File: src/rtl/fifo_read_ctrl.sv
// Read side of the async FIFO: pops RAM words into a one-entry valid/ready output stage.
// Data appears one cycle after mem_ren; no pop is issued while the held word is stalled.
module fifo_read_ctrl #(
  parameter int ADDR_WIDTH = 4,
  parameter int DATA_WIDTH = 8,
  parameter int AE_THRESH  = 2
) (
  input  logic                  r_clk,
  input  logic                  r_rst_n,
  input  logic [ADDR_WIDTH:0]   wptr_gray_sync,
  input  logic [DATA_WIDTH-1:0] mem_rdata,
  output logic                  mem_ren,
  output logic [ADDR_WIDTH-1:0] mem_raddr,
  output logic [ADDR_WIDTH:0]   rptr_gray,
  output logic [DATA_WIDTH-1:0] m_data,
  output logic                  m_valid,
  input  logic                  m_ready,
  output logic                  empty,
  output logic                  almost_empty,
  output logic [ADDR_WIDTH:0]   fill_level
);

  localparam int PW = ADDR_WIDTH + 1;
  localparam logic [ADDR_WIDTH:0] AE_LEVEL = PW'(AE_THRESH);

  logic [ADDR_WIDTH:0] rbin;
  logic [ADDR_WIDTH:0] rbin_next;
  logic [ADDR_WIDTH:0] wbin;

  function automatic logic [ADDR_WIDTH:0] gray2bin(input logic [ADDR_WIDTH:0] g);
    logic [ADDR_WIDTH:0] b;
    b[ADDR_WIDTH] = g[ADDR_WIDTH];
    for (int i = ADDR_WIDTH - 1; i >= 0; i--) begin
      b[i] = b[i+1] ^ g[i];
    end
    return b;
  endfunction

  function automatic logic [ADDR_WIDTH:0] bin2gray(input logic [ADDR_WIDTH:0] b);
    return b ^ (b >> 1);
  endfunction

  always_comb begin
    wbin       = gray2bin(wptr_gray_sync);
    // Modular difference keeps full (SIZE) distinct from empty via the extra MSB.
    fill_level = wbin - rbin;
    empty      = (rptr_gray == wptr_gray_sync);
    almost_empty = (fill_level <= AE_LEVEL);
    rbin_next  = rbin + 1'b1;
    mem_ren    = r_rst_n & ~empty & (~m_valid | m_ready);
    mem_raddr  = rbin[ADDR_WIDTH-1:0];
    m_data     = mem_rdata;
  end

  always_ff @(posedge r_clk) begin
    if (!r_rst_n) begin
      rbin      <= '0;
      rptr_gray <= '0;
      m_valid   <= 1'b0;
    end else begin
      if (mem_ren) begin
        rbin      <= rbin_next;
        rptr_gray <= bin2gray(rbin_next);
        m_valid   <= 1'b1;
      end else if (m_ready) begin
        m_valid   <= 1'b0;
      end
    end
  end

endmodule

File: config.mk
export PLATFORM = ihp-sg13g2
export DESIGN_NAME = fifo_read_ctrl
export DESIGN_NICKNAME = d
export VERILOG_FILES = /design/src/rtl/fifo_read_ctrl.sv
export SDC_FILE = /design/constraint.sdc
export NUM_CORES = 1
export LEC_CHECK = 0
export BUFFER_PORTS_ARGS = -buffer_cell sg13g2_buf_2
export CORE_AREA = 17 17 80 83
export CTS_BUF_LIST = sg13g2_buf_8
export DETAILED_ROUTE_END_ITERATION = 8
export DIE_AREA = 0 0 97 100
export PLACE_DENSITY = 0.77
export REMOVE_ABC_BUFFERS = 1
export SYNTH_ARGS = -nofsm -noshare
export SYNTH_HDL_FRONTEND = slang
export SYNTH_SLANG_ARGS = --single-unit
File: constraint.sdc
create_clock -name r_clk -period 2.3 [get_ports r_clk]
set_input_delay 0.46 -clock r_clk [delete_from_list [all_inputs] [get_ports r_clk]]
set_output_delay 0.46 -clock r_clk [all_outputs]
set_load 0.01 [all_outputs]
After elaboration in Yosys (flattened, before gate mapping)
Cells that the tools add are included.
{"block": "totals", "latchBits": 0, "rom_bits": 0, "in_bits": 16, "mem_bits_rw": 0, "n_memories": 0, "output_inout_bits": 26, "regBits": 11, "wordCells": 20}
{"block": "op_classes", "n_addsub": 2, "order_cmp": 1, "reduce_logical": 1, "n_div": 0, "bitwise_logic": 10, "n_mul": 0, "muxes": 2, "shifts": 0, "eq_ne": 1}
{"op": "adder 5 x 1 -> 5 bit (second input constant)", "n": 1}
{"op": "== test 5 bit", "n": 1}
{"op": "<= comparator 5 x 2 -> 1 bit (second input constant)", "n": 1}
{"op": "subtractor 5 bit", "n": 1}
{"op": "XOR 5 x 4 -> 5 bit", "n": 1}
{"op": "XOR 1 bit", "n": 4}
{"op": "AND 1 bit", "n": 2}
{"op": "two-way mux 1 bit", "n": 2}
{"op": "inverter 1 bit", "n": 2}
{"op": "nonzero test 2 bit", "n": 1}
{"op": "bitwise OR 1 bit", "n": 1}

Depth between registers and ports, before layout
Gate-level depths: netlist of run 1.
{"block": "depth", "word_depth": 6, "ltp_mapped": 10, "depth_no_buf": 7}

Worst setup path before layout of run 1
No wires, ideal clock.
{"block": "synth_path", "kind": "input -> output", "startpoint": "in wptr_gray_sync[3]", "endpoint": "out almost_empty", "path_buffers": 1, "arrival_time_ns": 1.493, "setup_slack_ns": 0.347, "required_ns": 1.840, "path_stages": 8, "path_cell_list": "xnor2_1 > xnor2_1 > a221oi_1 > or3_1 > buf_4 > a21o_1 > and4_1 > nor3_2"}
{"block": "synth_via", "elab_chain_len": 6}
{"item": "from (decl)", "line_no": "10", "source": "input logic [ADDR_WIDTH:0] wptr_gray_sync,"}
{"item": "XOR 1 bit *", "line_no": "34", "source": "b[i] = b[i+1] ^ g[i];"}
{"item": "XOR 1 bit (3 in series)", "line_no": "34"}
{"item": "subtractor 5 bit *", "line_no": "46", "source": "fill_level = wbin - rbin;"}
{"item": "<= comparator 5 x 2 -> 1 bit *", "line_no": "48", "source": "almost_empty = (fill_level <= AE_LEVEL);"}
{"item": "to (decl)", "line_no": "19", "source": "output logic almost_empty,"}
Every way passes the cells marked *; elsewhere a longest branch is shown, timed or not.

Final worst setup path of run 1
Same ends and word-level chain as after synthesis.

==> results of run 1 <==
cells by family after synthesis:
logic type,count (synthesis),synth area share (%)
AOI/OAI and AO/OA,20,11.40
xor gates and xnor gates,25,21.30
buffers and inverters,24,10.22
DFF,10,28.75
other,1,0.4260
and+or+nand+nor,54,27.90
area by class of cell:
type	count	area (sq um)	share of cell area, %
flip-flops and latches	10	489.9	24.35
tie cells	10	72.58	3.607
repair buffers	36	308.4	15.33
multi-input cells	99	1032	51.31
clock buffers	3	70.76	3.517
inverters	7	38.10	1.894
worst max-delay path by stage:
stage | from | to | slack [ps] | cells past startpoint
final | wptr_gray_sync[3] | almost_empty | 170 | 10
after global routing | wptr_gray_sync[3] | almost_empty | 60 | 10
after CTS | wptr_gray_sync[3] | almost_empty | 90 | 10
after detailed placement | wptr_gray_sync[3] | almost_empty | 90 | 10
after global placement | wptr_gray_sync[3] | almost_empty | 170 | 10
after floorplan | wptr_gray_sync[3] | almost_empty | 330 | 7
cells in the final DEF, fill, tap and decap left out:
cell type and n:
buf_2 26, xnor2_1 23, nand2_1 17, nor2_1 13, dfrbpq_1 10, tiehi 10, buf_1 10, a21oi_1 9
o21ai_1 8, inv_1 7, nand3_1 4, and2_1 4, nand3b_1 3, buf_8 3, xor2_1 2, nand2b_1 2
nor2b_1 2, a21o_1 2, and4_1 2, nor4_1 2, nand4_1 2, nor3_1 1, a221oi_1 1, or3_1 1
nor3_2 1
power breakdown:
part           internal, uW  total [uW]  switching, uW
Clock                  95.9         139           42.8
Combinational          55.2         119           64.3
Sequential              246         251           4.51
Total                   397         509            112
critical path: cells and delay by family:
kind                      cells  cell delay (ps)
and+or+nand+nor               4              430
xor gates and xnor gates      2              280
buffers and inverters         3              320
AOI/OAI and AO/OA             1              170
sequential cells by signal (all words and copies together) (netlist names):
name	flops
rptr_gray	5
rbin	4
m_valid	1
layer usage:
metal	share of wire, %	track usage [%]	vias to the layer above	routed length (um)
Metal5	0	0	-	0
Metal3	41	7.216	18	1369
Metal2	56	13.21	390	1849
Metal1	-	-	489	-
Metal4	2.5	0.2664	0	83
timing repair:
item,4_1_cts,5_1_grt
endpoints found under the hold margin,0,0
setup buffers,0,1
gates resized for setup,0,1
setup endpoints to repair,0,1
metrics by stage:
step | setup WS [ps] | total power [uW] | hold slack [ps]
after floorplan | 328.4 | 323.0 | 313.6
after global placement | 172.2 | 368.9 | 307.9
after detailed placement | 88.43 | 372.7 | 318.0
after CTS | 87.79 | 511.9 | 322.3
after global routing | 56.20 | 530.7 | 351.8
final | 172.7 | 509.1 | 316.5
==> out/qor.yml, run 1 <==
cp_common_cell: "buf_2"
p_per_area_nw_per_um2: 253.0
grtUsageTotal_pct: 4.936
leakagePower_uw: 0.1183
die_area_sq_um: 9700
drive_above_1_share_pct: 18.18
place_congestion: 0.4961
dr.pass1.iters: 4
drcViolationCount: 0
cp-end-kind: "output pin"
timing.rr.end: "rbin[2]"
hold_viol: 0
dp.cells: 161
taps: 0
wl_per_cell_um: 20.01
holdPathEnd: "rptr_gray[2]"
via_per_inst: 5.436
min_from: "rptr_gray[2]"
vias: 897
synth_seq_area_share_pct: 28.75
row_count: 16
dpl.hpwl_mm: 2.756
root_buffer: "buf_8"
htreeDepth: 1
core_area_sq_um: 3774
crit_fanout: 8
r2r_cells: 8
drv_slew: 0
hp-class: "reg -> reg"
clock_latency_ps: 120
grt_max_degree: 9
first_iter_violations: 58
final_nets: 183
r2r_start: "rptr_gray[0]"
syn_to_final_growth_pct: 18.10
clkTransAtPathRegs_ps: 20
yosys.area.top_type_share_pct: 28.75
syn_avg_cell_area_sq_um: 12.71
clock_sinks: 10
max_freq_mhz: 470.1
crit_type: "in -> out"
nFillCells: 230
ant_nets: 0
cap_violations: 0
tightest_slew_ps: 246.0
r2r_slack_ps: 950
synth_top_area_cell: "dfrbpq_1"
start_util_pct: 45.14
grt_pass1_vias: 915
critPathSlowestCell: "a221oi_1"
relSlewSlack_pct: 90.19
die-height_um: 100
path_cells: "buf_2 > xnor2_1 > xnor2_1 > a221oi_1 > or3_1 > buf_2 > nand4_1 > and4_1 > nor3_2 > buf_2"
ys_ff_latch: 10
ir_worst_vdd_v: 0.001691
fp.dieW_um: 97
overflow: 0
cts_tree: "done"
synthDistinctLibCells: 25
finalWirelength_mm: 3.302
holdBufCountCts: 0
syn_inst: 134
synthTopCellsByCount: "xnor2_1 (23), nand2_1 (17), buf_1 (13), nor2_1 (13), dfrbpq_1 (10)"
ys.flop_type: "dfrbpq_1"
arrival_ps: 1670
portBuffers: 25
post-synth-top-count-cell: "xnor2_1"
cts_made_buffers: 3
yosys_warnings: 1
hold_depth: 2
cp_data_required_time_ps: 1840
drv_fanout: 0
setup_tns_ps: 0
fin_crit_sh_pct: 92.49
grt_setup_unrepaired: "false"
post_dp_cell_area_sq_um: 1932
final-setup-viol-count: 0
finish.instance_area_sq_um: 2012
finClkSkew_ps: 0.9143
grt_pass1_wl_mm: 5.356
critPathLaunchType: "input pin"
cts_max_path_buffers: 2
synth.top_cells.by_area: "dfrbpq_1 (29%), xnor2_1 (20%), nand2_1 (7.2%)"
final_core_util_pct: 53.32
antenna_cells: 0
io_pins: 42
instances_no_fill: 165
max_stage_delay_ps: 170
antenna_found_initial: 0
final.min_clock_period_ps: 2127
syn_area_sq_um: 1704
status: "finished, final reports clean"
(Power assumes the default switching activity.)
==> run 2, diff against run 1 <==
--- a/config.mk
+++ b/config.mk
@@ -10,6 +10,7 @@
 export CTS_BUF_LIST = sg13g2_buf_8
 export DETAILED_ROUTE_END_ITERATION = 8
 export DIE_AREA = 0 0 97 100
+export GPL_TIMING_DRIVEN = 0
 export PLACE_DENSITY = 0.77
 export REMOVE_ABC_BUFFERS = 1
 export SYNTH_ARGS = -nofsm -noshare
==> run 2 against run 1 <==
Effect of this change:
- flip-flop and latch count unchanged
- via count is 5.8% higher
- count of clock-buffer cells in the layout unchanged
- core utilization up 1.8 points
- register-to-register slack improved by 80 ps
- final cell count grew 4.2%
- die area stayed put
- critical path depth rose by 2
- sequential power about the same
- power up 2.2%
- non-clock buffer count grew 7
- critical path type unchanged
==> out/qor.yml, run 2 (synthesis results as in run 1) <==
wl_metal3_mm: 1.537
final-setup-viol-count: 0
taps: 0
arrival_ps: 1730
dr.pass1.iters: 4
cts_tree: "done"
via_per_inst: 5.517
final.min_clock_period_ps: 2188
ir_worst_vdd_v: 0.001496
syn_to_final_growth_pct: 22.15
hp-class: "reg -> reg"
grt_pass1_vias: 989
critPathSlowestCell: "or3_1"
crit_family: "buffers and inverters"
regArea_sq_um: 489.9
instances_no_fill: 172
tightest_slew_ps: 219.3
io_pins: 42
vias: 949
hold_viol: 0
status: "finished, final reports clean"
relSlewSlack_pct: 91.25
portBuffers: 25
finClkSkew_ps: 1.723
grt_pass1_wl_mm: 5.875
fp.dieW_um: 97
root_buffer: "buf_8"
path_buf_inv: 5
largest_reg_flops: 5
crit_type: "in -> out"
max_freq_mhz: 457.1
nFillCells: 224
cts_made_buffers: 3
drv_slew: 0
grtUsageTotal_pct: 5.583
final_common_cell: "buf_2"
cap_violations: 0
clkTransAtPathRegs_ps: 30
htreeDepth: 1
core_area_sq_um: 3774
fin_crit_sh_pct: 95.12
start_util_pct: 45.14
clock_latency_ps: 120
p_per_area_nw_per_um2: 249.9
place_congestion: 0.4924
drv_fanout: 0
critPathLaunchType: "input pin"
wl_metal4_um: 154
final_core_util_pct: 55.14
multi_input_area_sq_um: 1043
row_count: 16
clock_sinks: 10
die-height_um: 100
ant_nets: 0
drcViolationCount: 0
wirelength_metal2_mm: 1.896
final_cell_mix: "buf_2 (26), xnor2_1 (23), nand2_1 (17), buf_1 (16), nor2_1 (13)"
top_register: "rptr_gray"
grt_max_degree: 9
wl_per_cell_um: 20.87
cp_common_cell: "buf_2"
leakagePower_uw: 0.1159
antenna_found_initial: 0
dp.cells: 162
dpl.hpwl_mm: 2.720
finalWirelength_mm: 3.589
first_iter_violations: 66
final_nets: 190
finish.instance_area_sq_um: 2081
post_dp_cell_area_sq_um: 1940
path_cells: "buf_2 > buf_2 > xnor2_1 > xnor2_1 > buf_1 > a21oi_1 > or3_1 > buf_4 > a21o_1 > and4_1 > nor3_2 > buf_2"
max_stage_delay_ps: 170
drive_above_1_share_pct: 18.60
cp_data_required_time_ps: 1840
die_area_sq_um: 9700
crit_fanout: 8
top_regs: "rptr_gray (5), rbin (4), m_valid (1)"
cp-end-kind: "output pin"
cts_max_path_buffers: 2
antenna_cells: 0
overflow: 0
## run 2: path summary, 6_finish.rpt
check / start / endpoint / slack [ps] / cells past startpoint
min reg2reg: rptr_gray[1] / rptr_gray[1] / 320 / 2
min: rptr_gray[1] / rptr_gray[1] / 320 / 2
max: wptr_gray_sync[4] / almost_empty / 110 / 12
max reg2reg: rptr_gray[0] / rptr_gray[4] / 1030 / 8
## run 2: per-layer routing
metal   share of wire, %  vias up  track usage [%]
Metal1                 -      504                -
Metal2                53      424            15.13
Metal3                43       21            8.242
Metal4               4.3        0                0
Metal5                 0        -                0
## run 2: stage by stage
stage | setup slack (ps) | TNS [ps] | power, uW | hold slack (ps)
global placement | 11.62 | 0 | 363.4 | 307.4
global route | -3.599 | -3.599 | 544.3 | 349.5
floorplan | 328.4 | 0 | 323.0 | 313.6
finish | 112.2 | 0 | 520.1 | 319.9
CTS | 31.22 | 0 | 519.5 | 325.4
detailed placement | -180.0 | -290.4 | 372.9 | 315.3
## run 2: timing repair
| item | 4_1_cts | 5_1_grt |
|---|---|---|
| setup buffers | 5 | 2 |
| endpoints found under the setup margin | 2 | 2 |
| hold buffers | 0 | 0 |
| resized for setup | 1 | 3 |
| pin swaps | 2 | 3 |
## run 2: worst reg2reg max path, delay by kind of cell (launching register included)
kind | cells | stage delay (ps)
xor+xnor | 2 | 210
buf+inv | 1 | 140
flops | 1 | 210
simple gates | 5 | 610
## run 2: power by group
part,total (uW),internal [uW],switching [uW]
combinational,129,60.2,68.8
sequential,250,246,3.81
clock,141,95.9,44.9
## run 2: area by class of cell
type                            count  share of cell area (%)
Clock buffer                        3                   3.400
Inverter                            7                   1.831
Multi-Input combinational cell     99                   50.13
Sequential cell                    10                   23.54
Tie cell                           10                   3.487
Timing Repair Buffer               43                   17.61
==> run 3, diff against run 2 <==
--- a/config.mk
+++ b/config.mk
@@ -8,6 +8,7 @@
 export BUFFER_PORTS_ARGS = -buffer_cell sg13g2_buf_2
 export CORE_AREA = 17 17 80 83
 export CTS_BUF_LIST = sg13g2_buf_8
+export CTS_CLUSTER_DIAMETER = 40
 export DETAILED_ROUTE_END_ITERATION = 8
 export DIE_AREA = 0 0 97 100
 export GPL_TIMING_DRIVEN = 0
==> constraint.sdc (replaced) <==
create_clock -name r_clk -period 2.1 [get_ports r_clk]
set_input_delay 0.42 -clock r_clk [delete_from_list [all_inputs] [get_ports r_clk]]
set_output_delay 0.42 -clock r_clk [all_outputs]
set_load 0.01 [all_outputs]
==> run 3 against run 2 <==
Effect of this change:
- clock skew barely moved
- worst setup slack lost 79 ps
- critical path depth unchanged
- combinational power rose by 25%
- via count grew 7.0%
- die area unchanged
- non-clock buffer count rose by 12
- first-iteration DRC count grew 3.0%
- register-to-register slack got worse by 220 ps
- power rose by 14%
- global-route usage is 0.20 points higher
- hold slack improved by 0.77 ps
- largest power group unchanged
- highest routed layer is now Metal5
==> out/qor.yml, run 3 (synthesis results as in run 1) <==
hp-class: "reg -> reg"
vias: 1015
seqPwrFrac_pct: 46.4
io_pins: 42
final.min_clock_period_ps: 2067
drv_slew: 0
grt_pass1_wl_mm: 6.048
tightest_slew_ps: 236.3
dpl.hpwl_mm: 2.720
fp.dieW_um: 97
root_buffer: "buf_8"
die-height_um: 100
clock_latency_ps: 130
leakagePower_uw: 0.1074
status: "finished, final reports clean"
cap_violations: 0
overflow: 0
cp_data_required_time_ps: 1680
drcViolationCount: 0
antenna_cells: 0
finClkSkew_ps: 1.842
crit_fanout: 8
cp-end-kind: "output pin"
top_regs: "rptr_gray (5), rbin (4), m_valid (1)"
place_congestion: 0.4924
p_per_area_nw_per_um2: 261.0
row_count: 16
path_cells: "buf_16 > buf_16 > xnor2_1 > xnor2_1 > buf_2 > a21oi_2 > or3_1 > buf_8 > a21o_1 > and4_1 > nor3_2 > buf_2"
top_register: "rptr_gray"
crit_family: "buffers and inverters"
grt_max_degree: 9
final_nets: 202
hold_viol: 0
max_stage_delay_ps: 190
p_comb_share_pct: 27.3
drive_above_1_share_pct: 19.02
critPathLaunchType: "input pin"
final-setup-viol-count: 0
first_iter_violations: 68
critPathSlowestCell: "or3_1"
cts_max_path_buffers: 2
fin_crit_sh_pct: 98.41
post_dp_cell_area_sq_um: 1940
netSwitchingFraction_pct: 22.89
p_int_uw: 455.7
portBuffers: 25
finalWirelength_mm: 3.817
max_freq_mhz: 483.9
via_per_inst: 5.516
finish.instance_area_sq_um: 2264
final_common_cell: "buf_1"
dr.pass1.iters: 4
final_cell_mix: "buf_1 (26), buf_2 (25), xnor2_1 (23), nand2_1 (17), nor2_1 (13)"
drv_fanout: 0
clock_sinks: 10
ant_nets: 0
crit_type: "in -> out"
cts_tree: "done"
path_buf_inv: 5
holdBufCountCts: 0
start_util_pct: 45.14
grtUsageTotal_pct: 5.783
wl_per_cell_um: 20.74
clkTransAtPathRegs_ps: 30
syn_to_final_growth_pct: 32.91
grt_pass1_vias: 1024
relSlewSlack_pct: 90.58
final_core_util_pct: 60.00
taps: 0
p_sw_uw: 135.3
htreeDepth: 1
cts_made_buffers: 3
grt_setup_unrepaired: "true"
largest_reg_flops: 5
ir_worst_vdd_v: 0.002723
die_area_sq_um: 9700
clkPwrFrac_pct: 26.3
core_area_sq_um: 3774
antenna_found_initial: 0
arrival_ps: 1650
## run 3: changes by cell type in the layout (fill, tap and decap cells not counted), sizes merged
| cell | previous run | this run |
|---|---|---|
| buf | 46 | 58 |
## run 3: metrics by stage
step | hold WS, ps | instances | setup TNS [ps] | worst slack (ps) | power, uW
3_3_place_gp | 307.4 | 151 | -154.5 | -108.4 | 398.0
2_1_floorplan | 313.6 | 126 | 0 | 208.4 | 353.8
5_1_grt | 349.8 | 184 | -73.29 | -61.57 | 617.8
3_5_place_dp | 315.3 | 162 | -530.4 | -300.0 | 408.4
6_report | 320.6 | 184 | 0 | 33.32 | 591.0
4_1_cts | 325.4 | 182 | 0 | 17.41 | 580.7
## run 3: path summary, 6_finish.rpt
path                                   startpoint            to  slack [ps]  cells after the start
worst max register to register       rptr_gray[0]  rptr_gray[4]         810                      8
worst max-delay path            wptr_gray_sync[4]  almost_empty          30                     12
worst min-delay path                 rptr_gray[1]  rptr_gray[1]         320                      2
worst min register to register       rptr_gray[1]  rptr_gray[1]         320                      2
## run 3: per-layer routing
layer / vias up / global-route usage, % / routed length (um) / part of all wire (%)
Metal1: 529 / - / - / -
Metal2: 452 / 16.14 / 2099 / 55
Metal3: 32 / 8.166 / 1553 / 41
Metal4: 2 / 0.05328 / 156 / 4.1
Metal5: - / 0 / 6 / 0.16
## run 3: power groups by stage
stage	registers, uW	logic (uW)	clock network, uW
floorplan	282	72.0	0
global placement	282	116	0
detailed placement	276	132	0
CTS	274	150	157
global route	274	181	163
finish	274	161	156
## run 3: what timing repair did
action	CTS	global route
pin swaps	3	8
gates resized for setup	4	9
setup buffers	17	5
endpoints found under the setup margin	2	3
## run 3: cell type report
class	count	area [sq um]
clock buffer	3	70.76
fill	217	1510
inverter	7	38.10
multi-input combinational	99	1049
sequential	10	489.9
tie	10	72.58
timing repair buffer	55	544.3
## run 3: tightest hold or removal path, cell delays in order, from the launching register on
cell      delay [ps]
dfrbpq_1         190
nand2_1           40
o21ai_1           50
